### config.mk
export PLATFORM = asap7
export DESIGN_NAME = spike_packer
export DESIGN_NICKNAME = d
export VERILOG_FILES = /design/src/rtl/spike_packer.sv
export SDC_FILE = /design/constraint.sdc
export NUM_CORES = 1
export LEC_CHECK = 0
export ABC_CLOCK_PERIOD_IN_PS = 476
export BUFFER_PORTS_ARGS = -buffer_cell BUFx2_ASAP7_75t_R
export CAP_MARGIN = 25
export CORE_UTILIZATION = 55
export CORNER = TC
export CTS_BUF_LIST = BUFx4_ASAP7_75t_R BUFx8_ASAP7_75t_R BUFx16f_ASAP7_75t_R
export DETAILED_ROUTE_END_ITERATION = 10
export PLACE_DENSITY = 0.83
export SYNTH_ARGS = -nofsm -noshare
export SYNTH_HDL_FRONTEND = slang
export SYNTH_SLANG_ARGS = --single-unit
export TNS_END_PERCENT = 20
### constraint.sdc
# times in ps, capacitances in fF
create_clock -name clk -period 476 [get_ports clk]
set_input_delay 71.4 -clock clk [delete_from_list [all_inputs] [get_ports clk]]
set_output_delay 71.4 -clock clk [all_outputs]
set_load 5 [all_outputs]
### src/rtl/spike_packer.sv
// rtl/spike_packer.sv - packs per-group 4-bit spike bins into 16-bit words behind a small FIFO,
// and publishes a per-timestep active-group mask, a frame-done pulse and a timestep count.
module spike_packer #(
  parameter int CHANNELS   = 128,
  parameter int FIFO_DEPTH = 8,
  parameter int TS_W       = 16
) (
  input  logic                  clk,
  input  logic                  rst,
  input  logic [3:0]            spike_bin,
  input  logic                  valid_bin,
  input  logic                  active_group_out_bin,
  input  logic                  flush,
  input  logic                  clr_ovf,
  output logic [15:0]           o_word,
  output logic                  o_last,
  output logic                  o_valid,
  input  logic                  i_ready,
  output logic [CHANNELS/4-1:0] o_active_mask,
  output logic                  o_frame_done,
  output logic [TS_W-1:0]       o_timestep,
  output logic                  o_overflow
);
  localparam int GROUPS = CHANNELS / 4;
  localparam int GW     = $clog2(GROUPS);
  localparam int AW     = $clog2(FIFO_DEPTH);
  localparam logic [GW-1:0] LAST_GRP = GW'(GROUPS - 1);
  localparam logic [AW:0]   DEPTH_C  = (AW + 1)'(FIFO_DEPTH);

  logic [1:0]        nib_cnt;
  logic [GW-1:0]     grp_cnt;
  logic [11:0]       shreg;
  logic [GROUPS-1:0] acc_mask;
  logic [GROUPS-1:0] mask_full;

  logic [16:0]       mem [FIFO_DEPTH];
  logic [AW-1:0]     rd_ptr;
  logic [AW-1:0]     wr_ptr;
  logic [AW:0]       count;

  logic beat, word_done, frame_end, pop, push, drop;

  // A flushed beat is discarded entirely, so it neither packs nor completes anything.
  always_comb begin
    beat      = valid_bin & ~flush;
    word_done = beat & (nib_cnt == 2'd3);
    frame_end = beat & (grp_cnt == LAST_GRP);
    o_valid   = (count != '0);
    pop       = o_valid & i_ready;
    push      = word_done & ((count < DEPTH_C) | pop);
    drop      = word_done & ~push;
    mask_full = acc_mask;
    mask_full[grp_cnt] = active_group_out_bin;
    o_word    = o_valid ? mem[rd_ptr][15:0] : 16'h0000;
    o_last    = o_valid ? mem[rd_ptr][16]   : 1'b0;
  end

  always_ff @(posedge clk) begin
    if (push) mem[wr_ptr] <= {(grp_cnt == LAST_GRP), spike_bin, shreg};
  end

  always_ff @(posedge clk or negedge rst) begin
    if (!rst) begin
      nib_cnt       <= '0;
      grp_cnt       <= '0;
      shreg         <= '0;
      acc_mask      <= '0;
      rd_ptr        <= '0;
      wr_ptr        <= '0;
      count         <= '0;
      o_active_mask <= '0;
      o_frame_done  <= 1'b0;
      o_timestep    <= '0;
      o_overflow    <= 1'b0;
    end else begin
      o_frame_done <= frame_end;
      if (frame_end) begin
        o_active_mask <= mask_full;
        o_timestep    <= o_timestep + TS_W'(1);
      end
      if (drop)         o_overflow <= 1'b1;
      else if (clr_ovf) o_overflow <= 1'b0;

      if (flush) begin
        nib_cnt  <= '0;
        grp_cnt  <= '0;
        shreg    <= '0;
        acc_mask <= '0;
        rd_ptr   <= '0;
        wr_ptr   <= '0;
        count    <= '0;
      end else begin
        if (beat) begin
          nib_cnt <= nib_cnt + 2'd1;
          case (nib_cnt)
            2'd0:    shreg[3:0]  <= spike_bin;
            2'd1:    shreg[7:4]  <= spike_bin;
            2'd2:    shreg[11:8] <= spike_bin;
            default: ;
          endcase
          if (frame_end) begin
            grp_cnt  <= '0;
            acc_mask <= '0;
          end else begin
            grp_cnt  <= grp_cnt + GW'(1);
            acc_mask <= mask_full;
          end
        end
        if (push) wr_ptr <= wr_ptr + AW'(1);
        if (pop)  rd_ptr <= rd_ptr + AW'(1);
        count <= count + (AW + 1)'(push) - (AW + 1)'(pop);
      end
    end
  end
endmodule

# Word level (Yosys, flattened, before mapping)
# Memories as Yosys holds them, arrays and structs flattened.
# Index checks and enable logic that the tools add are counted.
[totals] reg_bits=111 latch_bits=0 ram_bits=136 rom_bits=0 inputBits=11 out_inout_bits=68 elab_cells=77 mem_count=1
[memory_table] name="mem" depth=8 word_bits=17 rd=1 rd_clocked_by_memory_dff=0 wr=1 line_no="36" source="logic [16:0] mem [FIFO_DEPTH];"
[classes] add_sub_neg=7 n_mul=0 div_mod_pow=0 n_lt_le_gt_ge=3 n_eq_ne=4 shift=0 muxes=27 n_bitwise=9 n_reduce_logical=13
[op_table] op="32-bit two-way mux" count=3
[op_table] op="32-bit bitwise mux" count=1
[op_table] op="12-bit two-way mux" count=2
[op_table] op="16-bit by 1-bit adder with 16-bit output (second input constant)" count=1
[op_table] op="16-bit two-way mux" count=1
[op_table] op="4-bit two-way mux" count=4
[op_table] op="5-bit two-way mux" count=3
[op_table] op="2-bit nonzero test" count=7
[op_table] op="3-bit two-way mux" count=4
[op_table] op="3-bit by 1-bit adder with 3-bit output (second input constant)" count=2
[op_table] op="1-bit AND" count=6
[op_table] op="5-bit by 6-bit < comparator with 1-bit output (second input constant)" count=1
[op_table] op="1-bit two-way mux" count=6
[op_table] op="2-bit AND reduction" count=3
[op_table] op="5-bit by 1-bit adder with 5-bit output (second input constant)" count=1
[op_table] op="1-bit demux with 5-bit select" count=1
[op_table] op="5-bit equality test (second input constant)" count=1
[op_table] op="5-bit by 1-bit greater-or-equal comparator with 1-bit output (second input constant)" count=1
[op_table] op="4-bit by 1-bit adder with 4-bit output" count=1
[op_table] op="2-bit equality test (second input constant)" count=2
[op_table] op="4-bit < comparator (second input constant)" count=1
[op_table] op="2-bit two-way mux" count=2
[op_table] op="4-bit nonzero test" count=1
[op_table] op="4-bit by 1-bit subtractor with 4-bit output" count=1
[op_table] op="6 further kinds" count=7

# Logic depth before layout (Yosys ltp)
# Gate-level depths: netlist of the first run.
[depth] ltp_word=8 ltp_mapped=9

# Worst setup path before layout of the first run
# No wires, ideal clock.
[synth_timing] kind="input to register" startpoint="in valid_bin" endpoint="reg count[2]" setup_time_ps=18.8 t_arrival_ps=321.3 t_required_ps=457.2 setup_slack_ps=136.0 stages=9 n_path_buf=2 cell_sequence="BUFx2 -> BUFx2 -> AND5x1 -> AO21x1 -> NAND2x1 -> FAx1 -> XNOR2x2 -> XNOR2x2 -> AND2x2"
[synth_between] elab_chain_cells=6
[synth_rtl] element="start: declaration" line_no="11" source="input logic valid_bin,"
[synth_rtl] element="1-bit AND" line_no="45" source="beat = valid_bin & ~flush;"
[synth_rtl] element="1-bit AND" line_no="46" source="word_done = beat & (nib_cnt == 2'd3);"
[synth_rtl] element="1-bit AND" line_no="50" source="push = word_done & ((count < DEPTH_C) | pop);"
[synth_rtl] element="4-bit by 1-bit adder with 4-bit output" line_no="111" source="count <= count + (AW + 1)'(push) - (AW + 1)'(pop);"
[synth_rtl] element="4-bit by 1-bit subtractor with 4-bit output" line_no="111"
[synth_rtl] element="4-bit two-way mux" line_no="84" source="if (flush) begin"
[synth_rtl] element="end signal: assignment" line_no="111"
[synth_rtl] element="end: declaration" line_no="39" source="logic [AW:0] count;"
# Every way passes these cells.
# A chain may end at the register's enable or synchronous reset.

# Final worst setup path of the first run
[layout_timing] startpoint="reg rd_ptr[1]" endpoint="out o_word[0]"
[layout_between] elab_chain_cells=2
[layout_rtl] element="start: declaration" line_no="37" source="logic [AW-1:0] rd_ptr;"
[layout_rtl] element="start signal: assignment" line_no="110" source="if (pop) rd_ptr <= rd_ptr + AW'(1);"
[layout_rtl] element="memory 8 x 17 bit"
[layout_rtl] element="16-bit two-way mux" line_no="54" source="o_word = o_valid ? mem[rd_ptr][15:0] : 16'h0000;"
[layout_rtl] element="end: declaration" line_no="15" source="output logic [15:0] o_word,"
# Every way passes these cells.

==> flow_summary_export.csv, run 1 <==
group,metric,value,unit
outcome,status,"completed",
layout,nNetsFinal,1506,
floorplanning,die_area,412,µm²
clock_tree,cts_tree,"done",
logic_synthesis,ys_warn_count,1,
routing,antenna_left,0,
sta,relSlewSlack,0.272,
sta,setup_tns,0,ps
sta,report.final.setup_viol,0,
routing,wl,3.87,mm
floorplanning,die_w,20.3,µm
logic_synthesis,synth_ff_type,"DFFHQNx1",
global_routing,grt_pass1_wl,6.11,mm
logic_synthesis,synthCells,1364,
placed_design,io_buffers,78,
sta,rsz0062_at_grt,"false",
sta,slew_viol_final,0,
routing,routedWlPerCell,2.35,µm
logic_synthesis,avgSynthCellArea,0.135,µm²
sta,clock-skew-final,7.96,ps
clock_tree,cts-buffers-inserted,30,
logic_synthesis,async_reset_ff_frac,0.447,
placed_design,hpwl,2.54,mm
clock_tree,htree_num_levels,1,
layout,multi_input_area,85.6,µm²
layout,n_antenna_cell,0,
logic_synthesis,synth_top_cell_by_area,"DFFASRHQNx1",
sta,period_minus_slack,459,ps
floorplanning,std_cell_rows,67,
setup_path,crit_required,405,ps
routing,drtIter0Drc,299,
routing,drtPass1Iterations,4,
floorplanning,die_y,20.3,µm
placed_design,gp_congestion,0.570,
setup_path,worstPathArrival,387,ps
logic_synthesis,synth_most_common_cell,"INVx1",
placed_design,dpl_cell_area,192,µm²
layout,fillCellCount,1629,
clock_tree,clk_latency,104,ps
sta,max_clock_freq,2180,MHz
floorplanning,initial_core_util,0.558,
logic_synthesis,synth_cell_types,34,
routing,vias,13212,
layout,seq_area,81.4,µm²
sta,hold_violations,0,
clock_tree,clk_pin_slew,17,ps
setup_path,startpoint_type,"flop",
routing,viasPerCell,8.00,
hold_path,min_path_type,"primary input to flop",
layout,fin_area,200,µm²
clock_tree,cts_sinks,246,
global_routing,globalRouteOverflowTotal,0,
flow_run,drv_cap,0,
logic_synthesis,synth_area_leaders,"DFFASRHQNx1, DFFHQNx1, AOI21x1",
layout,layout-drive-gt1-share,0.268,
floorplanning,core_area,330,µm²
clock_tree,cts_root_buffer,"BUFx4",
sta,tightest_slew,233,ps
logic_synthesis,synthesis.area,184,µm²
clock_tree,clk_path_buf_depth,3,
sta,fin_crit_sh,0.964,
setup_path,crit_type,"flop to output port",
layout,areaGrowthSynthToFinish,8.55,%
floorplanning,pin_count,79,
global_routing,grt_max_degree,76,
logic_synthesis,synth_common_cells,"INVx1, DFFHQNx1, AOI21x1",
setup_path,worstPathMaxFanout,48,
setup_path,cp-end-kind,"output port",
pwr,power.leakage,172,nW
global_routing,grt_pass1_vias,11890,
global_routing,track_usage,0.113,
logic_synthesis,synth_top_area_share,0.226,
pwr,max-vdd-ir-drop,3140,µV
logic_synthesis,ys_seq_elements,246,
logic_synthesis,ys_seq_area_frac,0.442,
pwr,powerDensity,7270,mW/mm²
routing,drc,0,
-- worst paths after layout --
check                                  startpoint                       endpoint  slack, ps  cells after the start
max                         rd_ptr[1]$_DFFE_PN0P_                      o_word[0]         17                      5
min                                       clr_ovf         o_overflow$_DFFE_PN0P_          8                      4
max reg2reg                nib_cnt[0]$_DFFE_PN0P_           mem[2][13]$_DFFE_PP_         84                      4
min reg2reg                  mem[5][11]$_DFFE_PP_           mem[5][11]$_DFFE_PP_         53                      1
max in group asynchronous                     rst     o_timestep[11]$_DFFE_PN0P_        353                      5
min in group asynchronous                     rst  o_active_mask[27]$_DFFE_PN0P_         14                      4
-- per-layer routing --
| layer | global-route usage | routed length [µm] | vias to the layer above | share of wire |
|---|---|---|---|---|
| M7 | 0 | 0 | - | 0 |
| M6 | 0 | 0 | 0 | 0 |
| M5 | 0.0180 | 86 | 0 | 0.022 |
| M4 | 0.0246 | 494 | 104 | 0.13 |
| M3 | 0.236 | 1970 | 1043 | 0.51 |
| M2 | 0.268 | 1320 | 7232 | 0.34 |
| M1 | - | - | 4833 | - |
-- layout by cell type (no fill, tap or decap), types with 3 or more instances in the layout --
| cell | instances |
|---|---|
| INVx1 | 176 |
| DFFHQNx1 | 136 |
| AOI21x1 | 114 |
| AND3x1 | 111 |
| DFFASRHQNx1 | 110 |
| TIEHIx1 | 110 |
| NAND2x1 | 98 |
| OA211x2 | 93 |
| OA21x2 | 83 |
| BUFx2 | 83 |
| OR3x1 | 63 |
| AO21x1 | 56 |
| BUFx8 | 29 |
| AND2x2 | 27 |
| NOR2x1 | 26 |
| BUFx3 | 20 |
| OR5x1 | 19 |
| AND4x1 | 18 |
| XNOR2x2 | 17 |
| OR4x1 | 14 |
| BUFx4 | 13 |
| AND5x1 | 12 |
| OAI21x1 | 12 |
| OAI22x1 | 11 |
| AO221x1 | 9 |
| INVx2 | 9 |
| OR2x2 | 8 |
| OA31x2 | 8 |
| AO22x1 | 6 |
| BUFx6f | 6 |
| INVx3 | 4 |
| XNOR2x1 | 3 |
| AND5x2 | 3 |
-- area by class of cell --
class,count,area share
Multi-Input combinational cell,818,0.429
Sequential cell,246,0.407
Timing Repair Buffer,110,0.0440
Inverter,178,0.0391
Clock buffer,43,0.0336
Tie cell,110,0.0241
Tap cell,134,0.0196
Clock inverter,12,0.00401
-- critical path, cell delays in order, from the launching register on --
cell and delay, ps:
DFFASRHQNx1 68, BUFx4f 47, OA211x2 63, OR3x1 29, OA211x2 35, BUFx2 29
-- sequential cells by signal, indices dropped and copies added, names as in the netlist --
register / cells
mem: 136
o_active_mask: 32
acc_mask: 31
o_timestep: 16
shreg: 12
grp_cnt: 5
count: 4
rd_ptr: 3
wr_ptr: 3
nib_cnt: 2
o_frame_done: 1
o_overflow: 1
-- where the power goes --
part           switching (mW)  internal, mW
clock                   0.227         0.274
combinational           0.209         0.159
sequential             0.0259         0.558
-- kinds of logic (layout without fill, tap and decap cells) --
family	after synthesis	in the layout	synth area share
AOI/OAI and AO/OA	394	394	0.243
adders and majority gates	1	1	0.00111
DFF	246	246	0.442
buffers and inverters	299	343	0.0927
and+or+nand+nor	403	403	0.204
xor gates and xnor gates	20	20	0.0177
other	1	110	0.000238
-- through the flow --
step / instances / power, mW / hold WS, ps / setup slack (ps) / utilization
final: 1651 / 1.45 / 7.83 / 17.3 / 0.605
after global routing: 1651 / 1.49 / 3.18 / 6.60 / 0.605
after CTS: 1651 / 1.45 / 4.89 / 8.36 / 0.605
after detailed placement: 1588 / 0.963 / 53.1 / 77.0 / 0.580
after global placement: 1588 / 0.960 / 51.2 / 82.5 / 0.580
after floorplan: 1473 / 0.896 / 50.2 / 136 / -
-- timing repair --
item | CTS | global route
gates resized for setup | 2 | 2
pin swaps | 0 | 0
hold endpoints to repair | 36 | 0
setup buffers | 2 | 0
endpoints found under the setup margin | 17 | 4
hold buffers | 6 | 0
Note: power is estimated with default switching activity, not from simulation.
==> inputs of run 2 (changes only) <==
Settings changed: CTS_BUF_LIST BUFx4_ASAP7_75t_R BUFx8_ASAP7_75t_R BUFx16f_ASAP7_75t_R to BUFx8_ASAP7_75t_R.
==> run 2 against run 1 <==
Compared with the run above: core utilization decreased by 0.26 points; combinational power about the same; wire length decreased by 0.70%; clock power decreased by 6.8%; cell area decreased by 0.42%; cell count decreased by 0.18%; worst setup slack got worse by 7.7 ps; worst hold slack improved by 2.3 ps; via count decreased by 0.89%; critical endpoint is now o_word[3]; largest cell class unchanged; highest routed layer unchanged.
==> flow_summary_export.csv, run 2 (synthesized netlist as in run 1, its figures left out) <==
group,metric,value,unit
sta,slew_viol_final,0,
setup_path,max_stage_delay,83,ps
sta,clock-skew-final,5.24,ps
floorplanning,pin_count,79,
floorplanning,die_w,20.3,µm
layout,fillCellCount,1632,
layout,top_register,"mem",
floorplanning,die_y,20.3,µm
sta,setup_tns,0,ps
clock_tree,htree_num_levels,1,
setup_path,crit_required,405,ps
setup_path,crit_type,"flop to output port",
sta,rsz0062_at_grt,"false",
flow_run,drv_cap,0,
routing,drc,0,
setup_path,cp-end-kind,"output port",
pwr,max-vdd-ir-drop,2470,µV
clock_tree,cts_tree,"done",
global_routing,globalRouteOverflowTotal,0,
placed_design,io_buffers,78,
placed_design,gp_congestion,0.570,
layout,mostFrequentLayoutCells,"INVx1, DFFHQNx1, AOI21x1",
sta,whs,10.2,ps
layout,layout_commonest_cell,"INVx1",
setup_path,critPathTopFamily,"buffers and inverters",
sta,period_minus_slack,466,ps
routing,routedWlPerCell,2.33,µm
sta,max_clock_freq,2140,MHz
sta,tightest_slew,236,ps
routing,antenna_left,0,
global_routing,grt_pass1_wl,6.09,mm
hold_path,min_path_type,"primary input to flop",
layout,nNetsFinal,1503,
layout,top_regs,"mem (136), o_active_mask (32), acc_mask (31)",
setup_path,worstPathArrival,395,ps
layout,layout-drive-gt1-share,0.259,
pwr,powerDensity,7140,mW/mm²
sta,hold_violations,0,
clock_tree,cts_root_buffer,"BUFx8",
setup_path,critPathBufInv,2,
clock_tree,clk_path_buf_depth,3,
layout,largest_reg_flops,136,
layout,n_antenna_cell,0,
pwr,power.leakage,171,nW
clock_tree,cts_sinks,246,
routing,viasPerCell,7.95,
setup_path,crit_slowest_cell,"DFFASRHQNx1",
clock_tree,cts-buffers-inserted,30,
outcome,status,"completed",
routing,wl,3.85,mm
setup_path,worstPathMaxFanout,18,
sta,report.final.setup_viol,0,
placed_design,pre_cts_ws,77.0,ps
floorplanning,initial_core_util,0.558,
placed_design,dpl_cell_area,192,µm²
routing,drtPass1Iterations,4,
routing,drtIter0Drc,340,
global_routing,track_usage,0.112,
placed_design,hpwl,2.54,mm
sta,relSlewSlack,0.263,
floorplanning,core_area,330,µm²
setup_path,startpoint_type,"flop",
sta,fin_crit_sh,0.980,
setup_path,worstPathCellList,"AND4x1 > INVx1 > OA211x2 > BUFx2",
sta,setup_ws,9.61,ps
layout,fin_area,199,µm²
floorplanning,die_area,412,µm²
clock_tree,clk_latency,85,ps
global_routing,grt_max_degree,76,
clock_tree,clk_pin_slew,16,ps
layout,areaGrowthSynthToFinish,8.09,%
routing,vias,13094,
global_routing,grt_pass1_vias,11822,
floorplanning,std_cell_rows,67,
## run 2: per-stage QoR
stage | util | power [mW] | cells
floorplan | - | 0.896 | 1473
global placement | 0.580 | 0.960 | 1588
detailed placement | 0.580 | 0.963 | 1588
CTS | 0.602 | 1.42 | 1645
global route | 0.603 | 1.46 | 1648
finish | 0.603 | 1.42 | 1648
## run 2: repair_timing
action / in CTS / in global routing
hold buffers: 2 / 0
setup buffers: 0 / 3
resized for setup: 0 / 1
setup endpoints to repair: 0 / 17
hold endpoints to repair: 7 / 0
## run 2: where the power goes
| part | switching, mW | internal (mW) |
|---|---|---|
| Clock | 0.227 | 0.239 |
| Combinational | 0.209 | 0.160 |
| Sequential | 0.0260 | 0.559 |
## run 2: worst register-to-register path: stages (launching register included)
cell and delay, ps:
DFFASRHQNx1 81, OR2x2 39, OR5x1 98, NOR2x1 110, OA21x2 49
## run 2: routing by layer
metal / global-route usage / share of wire / wire length, µm / up-vias
M7: 0 / 0 / 0 / -
M6: 0 / 0 / 0 / 0
M5: 0.0178 / 0.023 / 90 / 0
M4: 0.0235 / 0.12 / 471 / 106
M3: 0.236 / 0.51 / 1960 / 992
M2: 0.267 / 0.34 / 1330 / 7169
M1: - / - / - / 4827
## run 2: final timing paths
path	to	depth (start not counted)	from	slack, ps
max reg2reg	mem[2][13]$_DFFE_PP_	4	nib_cnt[0]$_DFFE_PN0P_	83
min reg2reg	mem[5][11]$_DFFE_PP_	1	mem[5][11]$_DFFE_PP_	53
min	o_overflow$_DFFE_PN0P_	3	clr_ovf	10
max in group asynchronous	o_active_mask[2]$_DFFE_PN0P_	3	rst	344
min in group asynchronous	o_active_mask[31]$_DFFE_PN0P_	2	rst	13
max	o_word[3]	4	count[0]$_DFF_PN0_	10
## run 2: cell type report
type	count	area [µm²]	share of cell area
Multi-Input combinational cell	818	85.6	0.430
Sequential cell	246	81.4	0.409
Timing Repair Buffer	107	8.56	0.0430
Inverter	178	7.80	0.0392
Clock buffer	32	5.60	0.0281
Tie cell	110	4.81	0.0242
Tap cell	134	3.91	0.0196
Clock inverter	23	1.33	0.00667
==> inputs of run 3 (changes only) <==
--- a/config.mk
+++ b/config.mk
@@ -15,2 +15,3 @@
 export PLACE_DENSITY = 0.83
+export RECOVER_POWER = 25
 export SYNTH_ARGS = -nofsm -noshare
--- a/constraint.sdc
+++ b/constraint.sdc
@@ -4,2 +4,2 @@
 set_output_delay 71.4 -clock clk [all_outputs]
-set_load 5 [all_outputs]
+set_load 1 [all_outputs]
==> run 3 against run 2 <==
Compared with the run above: critical path depth unchanged; clock-buffer cell count increased by 5; sequential cell count unchanged; non-clock buffer count decreased by 8; combinational power decreased by 16%; critical path type unchanged.
==> flow_summary_export.csv, run 3 (synthesized netlist as in run 1, its figures left out) <==
group,metric,value,unit
sta,period_minus_slack,460,ps
placed_design,numPlacedInstances,1583,
sta,clock-skew-final,5.48,ps
setup_path,crit_type,"flop to output port",
layout,fillCellCount,1666,
clock_tree,clk_latency,85,ps
routing,viasPerCell,7.95,
clock_tree,clk_path_buf_depth,3,
setup_path,worstPathMaxFanout,18,
routing,routedWlPerCell,2.31,µm
clock_tree,cts_sinks,246,
setup_path,reg2reg_depth,4,
sta,max_clock_freq,2170,MHz
outcome,status,"completed",
global_routing,grt_pass1_wl,5.98,mm
setup_path,crit_slowest_cell,"DFFASRHQNx1",
setup_path,r2r_slack,90,ps
pwr,p_total,1.39,mW
clock_tree,cts_resized,0,
flow_run,drv_cap,0,
floorplanning,initial_core_util,0.558,
layout,areaGrowthSynthToFinish,7.87,%
global_routing,grt_pass1_vias,11852,
layout,largest_reg_flops,136,
pwr,max-vdd-ir-drop,3150,µV
clock_tree,clk_pin_slew,16,ps
pwr,power.leakage,170,nW
clock_tree,cts_root_buffer,"BUFx8",
setup_path,crit_required,405,ps
setup_path,r2r_start,"nib_cnt[0]$_DFFE_PN0P_",
clock_tree,cts-buffers-inserted,29,
layout,top_regs,"mem (136), o_active_mask (32), acc_mask (31)",
placed_design,gp_congestion,0.562,
sta,report.final.setup_viol,0,
routing,drc,0,
sta,fin_crit_sh,0.967,
layout,layout_commonest_cell,"INVx1",
sta,hold_violations,0,
setup_path,critPathBufInv,2,
hold_path,hold_start,"clr_ovf",
sta,tightest_slew,272,ps
setup_path,max_stage_delay,84,ps
clock_tree,htree_num_levels,1,
routing,antenna_left,0,
routing,wl,3.79,mm
layout,nNetsFinal,1494,
placed_design,hpwl,2.51,mm
floorplanning,die_y,20.3,µm
sta,whs,11.5,ps
setup_path,worstPathCellList,"AND4x1 > INVx1 > OA211x2 > BUFx2",
global_routing,globalRouteOverflowTotal,0,
clock_tree,cts_tree,"done",
sta,relSlewSlack,0.151,
layout,n_antenna_cell,0,
setup_path,worstReg2RegEnd,"mem[2][13]$_DFFE_PP_",
hold_path,hold_end,"o_overflow$_DFFE_PN0P_",
layout,mostFrequentLayoutCells,"INVx1, DFFHQNx1, AOI21x1",
placed_design,io_buffers,78,
layout,top_register,"mem",
setup_path,critPathTopFamily,"buffers and inverters",
setup_path,startpoint_type,"flop",
floorplanning,die_w,20.3,µm
sta,rsz0062_at_grt,"false",
sta,setup_tns,0,ps
floorplanning,pin_count,79,
routing,vias,13028,
pwr,powerDensity,6990,mW/mm²
layout,stdcell_count,1639,
setup_path,worstPathArrival,389,ps
routing,drtPass1Iterations,4,
setup_path,cp-end-kind,"output port",
floorplanning,die_area,412,µm²
placed_design,dpl_cell_area,191,µm²
global_routing,track_usage,0.109,
routing,drtIter0Drc,287,
hold_path,min_path_type,"primary input to flop",
floorplanning,std_cell_rows,67,
layout,layout-drive-gt1-share,0.256,
floorplanning,core_area,330,µm²
sta,slew_viol_final,0,
global_routing,grt_max_degree,85,
hold_path,whs_path_depth,3,
layout,fin_area,199,µm²
-- run 3: cell count changes in the layout (fill, tap and decap cells not counted), sizes merged --
cell	delta
INV	-6
BUF	-3
-- run 3: worst reg2reg max path, stage by stage, from the launching register on --
cell	delay, ps
DFFASRHQNx1	80
OR2x2	40
OR5x1	96
NOR2x1	109
OA21x2	48
-- run 3: what timing repair did --
item / CTS / global route
hold buffers: 1 / 1
setup buffers: 0 / 0
endpoints found under the hold margin: 1 / 1
-- run 3: per-layer routing --
metal,global-route usage,part of all wire,wire (µm),up-vias
M4,0.0254,0.12,453,92
M3,0.229,0.51,1920,923
M1,-,-,-,4809
M5,0.0160,0.021,79,0
M6,0,0,0,0
M7,0,0,0,-
M2,0.260,0.35,1330,7204
-- run 3: worst max-delay path by stage --
stage	from	to	slack, ps	depth (start not counted)
final	count[3]$_DFF_PN0_	o_word[3]	16	4
after global routing	count[3]$_DFF_PN0_	o_word[3]	2	4
after CTS	count[3]$_DFF_PN0_	o_word[3]	15	4
after detailed placement	flush	acc_mask[12]$_DFFE_PN0P_	38	6
after global placement	flush	acc_mask[20]$_DFFE_PN0P_	43	6
after floorplan	valid_bin	count[2]$_DFF_PN0_	136	9
-- run 3: cell type report --
class	instances	area, µm²	area share
tap	134	3.91	0.0197
sequential	246	81.4	0.410
clock buffer	37	6.47	0.0326
timing repair buffer	99	7.70	0.0388
multi-input combinational	818	85.6	0.431
tie	110	4.81	0.0242
clock inverter	17	0.919	0.00463
inverter	178	7.79	0.0392
-- run 3: power breakdown --
| part | switching [mW] | internal (mW) |
|---|---|---|
| clock | 0.224 | 0.269 |
| sequential | 0.0259 | 0.558 |
| combinational | 0.158 | 0.152 |
-- run 3: per-stage QoR --
| step | setup WS (ps) | util |
|---|---|---|
| CTS | 14.7 | 0.601 |
| global placement | 43.3 | 0.579 |
| detailed placement | 38.1 | 0.579 |
| global route | 2.30 | 0.601 |
| floorplan | 136 | - |
| finish | 15.9 | 0.601 |
